### config.mk
export PLATFORM = ihp-sg13g2
export DESIGN_NAME = mem_port_arbiter_flat
export DESIGN_NICKNAME = d
export VERILOG_FILES = /design/src/rtl/mem_port_arbiter_if.sv /design/src/rtl/mem_port_arbiter.sv /design/src/flat_wrapper.sv
export SDC_FILE = /design/constraint.sdc
export NUM_CORES = 1
export LEC_CHECK = 0
export ABC_AREA = 1
export BUFFER_PORTS_ARGS = -buffer_cell sg13g2_buf_2
export CORE_UTILIZATION = 45
export DETAILED_ROUTE_END_ITERATION = 8
export PLACE_DENSITY_LB_ADDON = 0.2
export SLEW_MARGIN = 40
export SYNTH_ARGS = -nofsm -noshare
export SYNTH_HDL_FRONTEND = slang
export SYNTH_SLANG_ARGS = --single-unit
### constraint.sdc
create_clock -name clk -period 1.3 [get_ports clk]
set_input_delay 0.065 -clock clk [delete_from_list [all_inputs] [get_ports clk]]
set_output_delay 0.065 -clock clk [all_outputs]
set_load 0.02 [all_outputs]
### src/rtl/mem_port_arbiter_if.sv
// Request/response bundle between the IF/MEM requesters and the memory-port arbiter.
// Latency: none, this is wiring only.
// Backpressure: none at this level; requesters hold a level request until their done pulse.
interface mem_port_arbiter_if #(
   parameter int DATA_WIDTH = 32
);
   // Requester side
   logic                  if_req;
   logic                  if_kill;
   logic                  d_req;
   logic                  d_we;
   // Memory side
   logic [DATA_WIDTH-1:0] mem_rdata;
   logic                  mem_sel;
   logic                  mem_req;
   logic                  mem_we;
   // Completion
   logic                  if_done;
   logic                  d_done;
   logic [DATA_WIDTH-1:0] rdata;

   // Requesters and the memory model drive the master side.
   modport master (
      output if_req, if_kill, d_req, d_we, mem_rdata,
      input  mem_sel, mem_req, mem_we, if_done, d_done, rdata
   );

   // The arbiter sits on the slave side.
   modport slave (
      input  if_req, if_kill, d_req, d_we, mem_rdata,
      output mem_sel, mem_req, mem_we, if_done, d_done, rdata
   );
endinterface

### src/rtl/mem_port_arbiter.sv
// Shares one single-ported memory between instruction fetch and data access; data wins, fetch is starvation-guarded.
// Latency: request sampled in IDLE -> LATENCY ACCESS cycles -> done pulse one cycle later; one IDLE bubble between accesses.
// Backpressure: requests are levels held until done; a request not granted simply waits in IDLE, nothing is dropped.
module mem_port_arbiter #(
   parameter int DATA_WIDTH   = 32,
   parameter int LATENCY      = 2,
   parameter int STARVE_LIMIT = 4
) (
   input  logic               clk,
   input  logic               reset,
   mem_port_arbiter_if.slave  bus
);

   typedef enum logic [1:0] {
      ST_IDLE   = 2'd0,
      ST_ACCESS = 2'd1,
      ST_DONE   = 2'd2
   } state_t;

   // Counter reload value and starvation threshold, both held in 4-bit counters.
   localparam logic [3:0] LAT_INIT   = 4'(LATENCY - 1);
   localparam logic [3:0] STARVE_MAX = 4'(STARVE_LIMIT);

   state_t                state_q,      state_d;
   logic                  owner_q,      owner_d;      // 0 = fetch, 1 = data
   logic [3:0]            lat_cnt_q,    lat_cnt_d;
   logic [3:0]            starve_cnt_q, starve_cnt_d;
   logic                  kill_flag_q,  kill_flag_d;
   logic [DATA_WIDTH-1:0] rdata_q,      rdata_d;
   logic                  mem_req_q,    mem_req_d;
   logic                  mem_we_q,     mem_we_d;
   logic                  if_done_q,    if_done_d;
   logic                  d_done_q,     d_done_d;

   logic                  fetch_ok;
   logic                  grant_data;

   // A killed fetch is not a candidate; data wins unless fetch has waited out STARVE_LIMIT data grants.
   assign fetch_ok   = bus.if_req & ~bus.if_kill;
   assign grant_data = bus.d_req & ~(fetch_ok & (starve_cnt_q >= STARVE_MAX));

   // Next-state and next-output logic for the IDLE -> ACCESS -> DONE sequence.
   always_comb begin
      state_d      = state_q;
      owner_d      = owner_q;
      lat_cnt_d    = lat_cnt_q;
      starve_cnt_d = starve_cnt_q;
      kill_flag_d  = kill_flag_q;
      rdata_d      = rdata_q;
      mem_req_d    = 1'b0;
      mem_we_d     = 1'b0;
      if_done_d    = 1'b0;
      d_done_d     = 1'b0;

      unique case (state_q)
         ST_IDLE: begin
            kill_flag_d = 1'b0;
            if (bus.d_req || fetch_ok) begin
               // owner only moves here, so mem_sel is steady through ACCESS and DONE.
               owner_d   = grant_data;
               lat_cnt_d = LAT_INIT;
               state_d   = ST_ACCESS;
               mem_req_d = 1'b1;
               mem_we_d  = grant_data & bus.d_we;
               if (grant_data) begin
                  if (fetch_ok) begin
                     if (starve_cnt_q != 4'hF) begin
                        starve_cnt_d = starve_cnt_q + 4'd1;
                     end
                  end else if (!bus.if_req) begin
                     starve_cnt_d = 4'd0;
                  end
               end else begin
                  starve_cnt_d = 4'd0;
               end
            end
         end

         ST_ACCESS: begin
            // A flush during a fetch cannot abort the memory cycle, only its completion report.
            if (!owner_q && bus.if_kill) begin
               kill_flag_d = 1'b1;
            end
            if (lat_cnt_q == 4'd0) begin
               if (!(owner_q && bus.d_we)) begin
                  rdata_d = bus.mem_rdata;
               end
               state_d   = ST_DONE;
               if_done_d = ~owner_q & ~kill_flag_q & ~bus.if_kill;
               d_done_d  = owner_q;
            end else begin
               lat_cnt_d = lat_cnt_q - 4'd1;
               mem_req_d = 1'b1;
               mem_we_d  = owner_q & bus.d_we;
            end
         end

         ST_DONE: begin
            // The done pulse is already registered; a kill arriving now is too late to retract it,
            // so the flag is simply dropped as we return to IDLE.
            kill_flag_d = 1'b0;
            state_d     = ST_IDLE;
         end

         default: begin
            state_d = ST_IDLE;
         end
      endcase
   end

   // State and registered outputs; synchronous reset aborts any access without a done pulse.
   always_ff @(posedge clk) begin
      if (reset) begin
         state_q      <= ST_IDLE;
         owner_q      <= 1'b0;
         lat_cnt_q    <= 4'd0;
         starve_cnt_q <= 4'd0;
         kill_flag_q  <= 1'b0;
         rdata_q      <= '0;
         mem_req_q    <= 1'b0;
         mem_we_q     <= 1'b0;
         if_done_q    <= 1'b0;
         d_done_q     <= 1'b0;
      end else begin
         state_q      <= state_d;
         owner_q      <= owner_d;
         lat_cnt_q    <= lat_cnt_d;
         starve_cnt_q <= starve_cnt_d;
         kill_flag_q  <= kill_flag_d;
         rdata_q      <= rdata_d;
         mem_req_q    <= mem_req_d;
         mem_we_q     <= mem_we_d;
         if_done_q    <= if_done_d;
         d_done_q     <= d_done_d;
      end
   end

   assign bus.mem_sel = owner_q;
   assign bus.mem_req = mem_req_q;
   assign bus.mem_we  = mem_we_q;
   assign bus.if_done = if_done_q;
   assign bus.d_done  = d_done_q;
   assign bus.rdata   = rdata_q;

endmodule

### src/flat_wrapper.sv
// flat-port wrapper written by rule: the top's interface ports become plain ports
module mem_port_arbiter_flat 
#(
   parameter int DATA_WIDTH   = 32,
   parameter int LATENCY      = 2,
   parameter int STARVE_LIMIT = 4
)
  (clk, reset, bus_if_req, bus_if_kill, bus_d_req, bus_d_we, bus_mem_rdata, bus_mem_sel, bus_mem_req, bus_mem_we, bus_if_done, bus_d_done, bus_rdata);
  mem_port_arbiter_if #(.DATA_WIDTH(DATA_WIDTH)) bus_i ();
  input  logic clk;
  input  logic reset;
  input wire logic [$bits(bus_i.if_req)-1:0] bus_if_req;
  input wire logic [$bits(bus_i.if_kill)-1:0] bus_if_kill;
  input wire logic [$bits(bus_i.d_req)-1:0] bus_d_req;
  input wire logic [$bits(bus_i.d_we)-1:0] bus_d_we;
  input wire logic [$bits(bus_i.mem_rdata)-1:0] bus_mem_rdata;
  output wire logic [$bits(bus_i.mem_sel)-1:0] bus_mem_sel;
  output wire logic [$bits(bus_i.mem_req)-1:0] bus_mem_req;
  output wire logic [$bits(bus_i.mem_we)-1:0] bus_mem_we;
  output wire logic [$bits(bus_i.if_done)-1:0] bus_if_done;
  output wire logic [$bits(bus_i.d_done)-1:0] bus_d_done;
  output wire logic [$bits(bus_i.rdata)-1:0] bus_rdata;
  assign bus_i.if_req = bus_if_req;
  assign bus_i.if_kill = bus_if_kill;
  assign bus_i.d_req = bus_d_req;
  assign bus_i.d_we = bus_d_we;
  assign bus_i.mem_rdata = bus_mem_rdata;
  assign bus_mem_sel = bus_i.mem_sel;
  assign bus_mem_req = bus_i.mem_req;
  assign bus_mem_we = bus_i.mem_we;
  assign bus_if_done = bus_i.if_done;
  assign bus_d_done = bus_i.d_done;
  assign bus_rdata = bus_i.rdata;
  mem_port_arbiter #(.DATA_WIDTH(DATA_WIDTH), .LATENCY(LATENCY), .STARVE_LIMIT(STARVE_LIMIT)) u_core (.clk(clk), .reset(reset), .bus(bus_i));
endmodule
After elaboration in Yosys (flattened, before gate mapping)
Index checks and enable logic that the tools add are counted.
{ "word_totals": {"register_bits": 48, "inputBits": 38, "output_inout_bits": 37, "elab_cells": 70} }
{ "classes": {"n_addsub": 2, "bitwise": 14, "eq_ne": 9, "n_reduce_logical": 16, "order_cmp": 1, "n_mux": 18} }
{ "ops": {"columns": ["operator", "count"], "rows": [
  ["two-way mux 4 bit", 6],
  ["one-hot mux 4 bit (2 select lines)", 1],
  ["bitwise AND 1 bit", 7],
  ["inverter 1 bit", 7],
  ["!= test 2 x 1 -> 1 bit, second input constant", 3],
  ["one-hot mux 1 bit (2 select lines)", 3],
  ["AND reduction 2 bit", 3],
  ["AND reduction 3 bit", 2],
  ["two-way mux 1 bit", 5],
  ["adder 4 x 1 -> 4 bit, second input constant", 1],
  [">= comparator 4 x 3 -> 1 bit, second input constant", 1],
  ["zero test 4 bit", 1],
  ["two-way mux 2 bit", 2],
  ["!= test 4 bit, second input constant", 1],
  ["one-hot mux 2 bit (2 select lines)", 1],
  ["AND reduction 4 bit", 1],
  ["nonzero test 2 bit", 2],
  ["subtractor 4 x 1 -> 4 bit, second input constant", 1],
  ["!= test 3 x 2 -> 1 bit, second input constant", 1],
  ["!= test 3 bit, second input constant", 1],
  ["OR reduction 3 bit", 1],
  ["equality test 2 x 1 -> 1 bit, second input constant", 1],
  ["equality test 2 bit, second input constant", 1],
  ["logical AND 1 bit", 2],
  ["5 further kinds", 5]
]} }

Longest topological paths before layout
Gate-level depths: netlist of run 1.
{ "depth": {"depth_word": 8, "depth_mapped": 8, "ltp_nobuf": 7} }

Worst setup path after synthesis of run 1
Ideal clock, no wire load.
{ "synth_timing": {"path_type": "register to register", "startpoint": "register u_core.lat_cnt_q[0]", "endpoint": "register u_core.rdata_q[0] (netlist: u_core.bus.rdata[0])", "period_less_slack_ns": 1.024, "path_buffers": 2, "path_stages_with_launch": 9, "setup_slack_ns": 0.276, "required_time_ns": 1.181, "t_arrival_ns": 0.904, "setup_ns": 0.119, "path_cell_list": "dfrbpq_1 -> nor2_2 -> nand3_1 -> nor2b_2 -> buf_8 -> nand2_2 -> buf_8 -> nand2b_2 -> nor2b_2"} }
{ "synth_via": {"elab_chain_len": 2} }
{ "synth_rtl": {"columns": ["element", "line", "source"], "rows": [
  ["start: declaration", "mem_port_arbiter.sv:26", "logic [3:0] lat_cnt_q, lat_cnt_d;"],
  ["start signal: assignment", "mem_port_arbiter.sv:127", "lat_cnt_q <= lat_cnt_d;"],
  ["zero test 4 bit", "mem_port_arbiter.sv:84", "if (lat_cnt_q == 4'd0) begin"],
  ["AND reduction 3 bit (no source line)", null, null],
  ["end signal: assignment", "mem_port_arbiter.sv:130", "rdata_q <= rdata_d;"],
  ["end: declaration", "mem_port_arbiter.sv:29", "logic [DATA_WIDTH-1:0] rdata_q, rdata_d;"]
]} }
No other way between the ends.
A chain may end at the register's enable or synchronous reset.

Worst setup path after layout of run 1
{ "layout_timing": {"startpoint": "register u_core.lat_cnt_q[0]", "endpoint": "register u_core.rdata_q[26] (netlist: u_core.bus.rdata[26])"} }
Same word-level chain as after synthesis.

==> metrics.md, run 1 <==
| Metric | Value |
|---|---|
| Gpl congestion | `0.508` |
| WP data required | `1.42 ns` |
| DR WL Metal4 | `71 um` |
| Detailed Route WL | `8340 um` |
| Setup TNS | `0 ns` |
| Most common cell after layout, fill and taps aside | `buf_2` |
| Via density | `4.54` |
| Worst Max-Slew Pin Slew | `0.170 ns` |
| Status | `finished clean` |
| CTS tree | `done` |
| Sw frac | `21.0%` |
| Fin nets | `482` |
| Critical setup path kind | `reg -> reg` |
| Share of layout cells above drive strength 1 | `34.5%` |
| Peak supply drop | `0.0135 V` |
| Fmax | `861 MHz` |
| Sw Pwr | `769 uW` |
| Total Power | `3670 uW` |
| Clock power frac | `15.5%` |
| HP Class | `in -> reg` |
| Yosys Warn Count | `1` |
| CTS Buf Count | `9` |
| Vias in the first global route | `2182` |
| Initial antenna violation count | `0` |
| Fill cells | `588` |
| Cell Area, Synth | `4670 um2` |
| First-pass GRT wire length | `13300 um` |
| Pre-antenna DRT Iters | `4` |
| WL Metal2 | `4650 um` |
| Pleak | `0.280 uW` |
| Total gr overflow | `0` |
| Type of origin of the critical path | `flop` |
| Logic pwr share | `23.5%` |
| I/O Buffers | `74` |
| Pins over their fanout limit | `0` |
| Tot GR Track Use | `6.26%` |
| Slew headroom | `93.2%` |
| Clock latency on the worst-skew pair | `0.23 ns` |
| Area Overhead vs Synth | `25.2%` |
| IO Count | `75` |
| Clock Path Buffers | `2` |
| Die width | `137 um` |
| CP Capture Type | `flop` |
| Final Max Slew Viols | `0` |
| Antenna Cells | `0` |
| Initial DRC count | `63` |
| Largest net degree at the start of global routing | `9` |
| Post-synth cell types | `23` |
| Tapcell Cnt | `0` |
| Die area | `18700 um2` |
| Reg power frac | `61.0%` |
| Crit share post-route | `89.3%` |
| Die H | `137 um` |
| PD cells | `628 nW/um2` |
| Clock sink total | `47` |
| CTS root buffer | `buf_4` |
| Core area | `9950 um2` |
| Routed wire per std cell | `18.8 um` |
| Post-layout utilization of the core | `58.7%` |
| Yosys reg bits | `47` |
| Internal power | `2900 uW` |
| CP max FO | `8` |
| Minimum clock period | `1.16 ns` |
| Arr. time, crit path | `1.28 ns` |
| Most frequent cells in the layout | `buf_2 (80), nand2_1 (59), dfrbpq_1 (47), tiehi (47), inv_1 (46)` |
| Post-synthesis instance total | `301` |
| Synth Area per Inst | `15.5 um2` |
| RSZ-0062 raised after global routing | `false` |
| Metal3 WL | `3620 um` |
| Sequential area share after synthesis | `49.3%` |
| Initial Utilization | `46.9%` |
| # rows | `26` |
| Drc violations | `0` |
| Clk slew on worst S/H paths | `0.05 ns` |
| H-tree depth | `3` |
| DP HPWL | `6720 um` |
| Setup violations, final | `0` |
| Max-cap violations | `0` |
| Post-DRT Antenna Nets | `0` |
| DR vias | `2011` |
| Setup Skew | `0.00444 ns` |
| Fin. Hold Viols | `0` |
[cells in the mapped netlist (all sizes together)]
cell type	count	area (um2)
xnor2	1	14.5
dfrbpq	47	2300
and2	1	9.07
xor2	1	14.5
nor2b	38	457
nor2	8	65.3
a21oi	10	90.7
buf	14	172
nand3b	1	12.7
nand3	37	336
inv	45	245
o21ai	2	18.1
nand2	60	439
a221oi	1	14.5
nand2b	32	454
nor3	2	18.1
tiehi	1	7.26
[metal layers]
metal   GRT usage [%]  part of all wire [%]  up-vias
Metal1              -                     -     1186
Metal3           9.90                    43       12
Metal4              0                  0.85        0
Metal5              0                     0        -
Metal2           15.9                    56      813
[final timing paths]
path | from | to | slack [ns] | cells after the start
max | u_core.lat_cnt_q[0] | u_core.bus.rdata[26] | 0.14 | 8
min | bus_if_kill | u_core.bus.if_done | 0.05 | 4
max reg2reg | u_core.lat_cnt_q[0] | u_core.bus.rdata[26] | 0.14 | 8
min reg2reg | u_core.kill_flag_q | u_core.bus.if_done | 0.26 | 1
[registers in the layout (all words and copies together), names as in the netlist]
register,flops
u_core.bus.d_done,1
u_core.bus.if_done,1
u_core.bus.mem_req,1
u_core.bus.mem_sel,1
u_core.bus.mem_we,1
u_core.bus.rdata,32
u_core.kill_flag_q,1
u_core.lat_cnt_q,4
u_core.starve_cnt_q,3
u_core.state_q,2
[power groups by stage]
stage | sequential [uW] | clock, uW | combinational (uW)
global route | 2250 | 660 | 946
CTS | 2240 | 600 | 867
global placement | 2260 | 0 | 851
floorplan | 2330 | 0 | 573
detailed placement | 2270 | 0 | 861
finish | 2240 | 571 | 862
[what timing repair did]
action,4_1_cts,5_1_grt
hold buffers,0,1
hold endpoints to repair,0,1
resized for setup,0,5
endpoints found under the setup margin,0,25
setup buffers,0,0
[worst max-delay path, stage by stage (launching register included)]
cell,delay [ns]
dfrbpq_1,0.21
nor2_2,0.11
nand3_1,0.16
nor2b_2,0.09
buf_2,0.14
buf_1,0.16
nand3_1,0.09
nand2_1,0.06
nor2b_2,0.03
[final cells by class]
| class | instances | area [um2] | share of cell area, % |
|---|---|---|---|
| Timing Repair Buffer | 100 | 880 | 15.0 |
| Tie cell | 47 | 341 | 5.83 |
| Sequential cell | 47 | 2300 | 39.4 |
| Clock inverter | 1 | 5.44 | 0.0931 |
| Inverter | 45 | 245 | 4.19 |
| Clock buffer | 9 | 131 | 2.23 |
| Multi-Input combinational cell | 194 | 1940 | 33.2 |
[per-stage QoR]
stage | hold WS [ns] | std cells | setup slack, ns | instance area, um2
2_1_floorplan | 0.157 | 347 | 0.276 | 5000
3_3_place_gp | 0.251 | 432 | 0.138 | 5690
3_5_place_dp | 0.255 | 432 | 0.0576 | 5690
4_1_cts | 0.00540 | 442 | 0.0446 | 5820
5_1_grt | 0.0403 | 443 | 0.0156 | 5850
6_report | 0.0488 | 443 | 0.139 | 5850
[cells by family after synthesis]
kind of cell	count (synthesis)	synth area share [%]
AOI/OAI and AO/OA	13	2.64
xor gates and xnor gates	2	0.622
buffers and inverters	59	8.94
DFF	47	49.3
other	1	0.155
and+or+nand+nor	179	38.3
(Power assumes the default switching activity.)
==> run 2: changes to the inputs <==
--- a/config.mk
+++ b/config.mk
@@ -6,9 +6,10 @@
 export NUM_CORES = 1
 export LEC_CHECK = 0
 export ABC_AREA = 1
-export BUFFER_PORTS_ARGS = -buffer_cell sg13g2_buf_2
 export CORE_UTILIZATION = 45
 export DETAILED_ROUTE_END_ITERATION = 8
+export DONT_BUFFER_PORTS = 1
+export GPL_ROUTABILITY_DRIVEN = 0
 export PLACE_DENSITY_LB_ADDON = 0.2
 export SLEW_MARGIN = 40
 export SYNTH_ARGS = -nofsm -noshare
==> metrics.md, run 2 (same netlist as run 1, synthesis figures left out) <==
| Metric | Value |
|---|---|
| Initial antenna violation count | `0 (unchanged)` |
| Total gr overflow | `0 (unchanged)` |
| Max-cap violations | `0 (unchanged)` |
| Area of the multi-input gates | `1940 um2 (unchanged)` |
| Critical setup path kind | `reg -> reg` |
| Slew headroom | `92.7% (-0.49 points)` |
| Core area | `9950 um2 (unchanged)` |
| Largest register FFs | `32 (unchanged)` |
| Die H | `137 um (unchanged)` |
| Cell Count, Final, Fillers Out | `371 (-16%)` |
| Setup TNS | `0 ns (unchanged)` |
| Fin nets | `410 (-15%)` |
| Status | `finished clean` |
| CTS root buffer | `buf_4` |
| Reg2reg start | `u_core.lat_cnt_q[0]` |
| PD cells | `681 nW/um2 (+8.4%)` |
| Arr. time, crit path | `1.25 ns (-0.03 ns)` |
| CTS tree | `done` |
| DR vias | `1833 (-8.9%)` |
| Pre-CTS WS | `0.110 ns (+0.0520 ns)` |
| I/O Buffers | `0 (-100%)` |
| CP startpoint | `u_core.lat_cnt_q[0]` |
| First-pass GRT wire length | `12700 um (-4.6%)` |
| Detailed Route WL | `8100 um (-2.9%)` |
| Area Overhead vs Synth | `11.8%` |
| Fmax | `877 MHz (+1.9%)` |
| Tot GR Track Use | `6.09% (-0.17 points)` |
| Worst R2R Path Depth | `8 (unchanged)` |
| RSZ-0062 raised after global routing | `false` |
| Initial DRC count | `69 (+9.5%)` |
| Clock latency on the worst-skew pair | `0.23 ns (about the same)` |
| Fill cells | `600 (+2.0%)` |
| Hold Crit Start | `reset` |
| Setup violations, final | `0 (unchanged)` |
| DP Cell Count | `357 (-17%)` |
| Largest net degree at the start of global routing | `9 (unchanged)` |
| FF+latch area | `2300 um2 (unchanged)` |
| Routed wire per std cell | `21.8 um (+16%)` |
| Pins over their fanout limit | `0 (unchanged)` |
| HP Class | `in -> reg` |
| Die width | `137 um (unchanged)` |
| Vias in the first global route | `1980 (-9.3%)` |
| Minimum clock period | `1.14 ns (-0.0213 ns)` |
| Final Max Slew Viols | `0 (unchanged)` |
| IO Count | `75 (unchanged)` |
| Clk slew on worst S/H paths | `0.05 ns (about the same)` |
| CTS Buf Count | `9 (unchanged)` |
| Hold-critical path depth | `3 (-1)` |
| WP data required | `1.41 ns (about the same)` |
| Clock sink total | `47 (unchanged)` |
| H-tree depth | `3 (unchanged)` |
| Via density | `4.94 (+8.8%)` |
| Drc violations | `0 (unchanged)` |
| Peak supply drop | `0.00468 V (-65%)` |
| Die area | `18700 um2 (unchanged)` |
| # rows | `26 (unchanged)` |
| Fin. Hold Viols | `0 (unchanged)` |
| DP HPWL | `6450 um (-3.9%)` |
| Worst Max-Slew Pin Slew | `0.183 ns (+0.0122 ns)` |
| Initial Utilization | `46.9% (unchanged)` |
| Clock Path Buffers | `2 (unchanged)` |
| Crit share post-route | `87.7% (-1.6 points)` |
| CP max FO | `8 (unchanged)` |
| Setup WS post-layout | `0.160 ns (+0.0213 ns)` |
| Pre-antenna DRT Iters | `4 (unchanged)` |
| Most frequent cells in the layout | `nand2_1 (59), dfrbpq_1 (47), tiehi (47), inv_1 (46), nand3_1 (37)` |
| Most common cell after layout, fill and taps aside | `nand2_1` |
| Pleak | `0.315 uW (+12%)` |
| Share of layout cells above drive strength 1 | `21.3% (-13 points)` |
| Type of origin of the critical path | `flop` |
| Antenna Cells | `0 (unchanged)` |
| Tapcell Cnt | `0 (unchanged)` |
| CP Capture Type | `flop` |
| Post-DRT Antenna Nets | `0 (unchanged)` |
| Setup Skew | `0.00440 ns (-0.0000445 ns)` |
[run 2: cell count changes in the layout (fill, tap and decap cells not counted)]
cell,previous run,this run
buf_2,80,4
buf_4,9,11
dlygate4sd3_1,1,3
[run 2: area by class of cell]
class	instances	area share, %
inverter	45	4.69
multi-input combinational	194	37.2
timing repair buffer	28	4.83
clock buffer	9	2.50
sequential	47	44.1
tie	47	6.53
clock inverter	1	0.104
[run 2: repair_timing]
| item | in CTS | in global routing |
|---|---|---|
| setup endpoints to repair | 0 | 17 |
| hold buffers | 3 | 0 |
| endpoints found under the hold margin | 10 | 0 |
| resized for setup | 0 | 1 |
| setup buffers | 0 | 1 |
[run 2: worst paths after layout]
| kind | to | slack (ns) |
|---|---|---|
| min reg2reg | u_core.bus.if_done | 0.26 |
| min | u_core.bus.mem_we | 0.004 |
| max reg2reg | u_core.bus.rdata[23] | 0.16 |
| max | u_core.bus.rdata[23] | 0.16 |
[run 2: worst max-delay path, stage by stage, from the launching register on]
cell	delay (ns)
dfrbpq_1	0.21
nor2_2	0.11
nand3_1	0.13
nor2b_2	0.08
buf_2	0.13
buf_1	0.18
nand3_1	0.10
nand2_1	0.06
nor2b_2	0.04
[run 2: metal layers]
| layer | global-route usage [%] | wire length [um] | vias up | part of all wire (%) |
|---|---|---|---|---|
| Metal5 | 0 | 0 | - | 0 |
| Metal4 | 0 | 33 | 0 | 0.41 |
| Metal3 | 9.97 | 3720 | 12 | 46 |
| Metal2 | 15.0 | 4350 | 781 | 54 |
| Metal1 | - | - | 1040 | - |
[run 2: per-stage QoR]
step / cell area (um2) / util [%] / total power [uW] / hold slack [ns]
floorplan: 5000 / - / 2910 / 0.157
global placement: 5030 / 50.5 / 3000 / 0.124
detailed placement: 5030 / 50.5 / 3010 / 0.125
CTS: 5210 / 52.4 / 3590 / 0.000552
global route: 5220 / 52.4 / 3720 / 0.00534
finish: 5220 / 52.4 / 3550 / 0.00360
[run 2: power by group]
group | switching, uW | internal [uW]
registers | 150 | 2180
logic | 279 | 373
clock network | 310 | 257
total | 738 | 2810
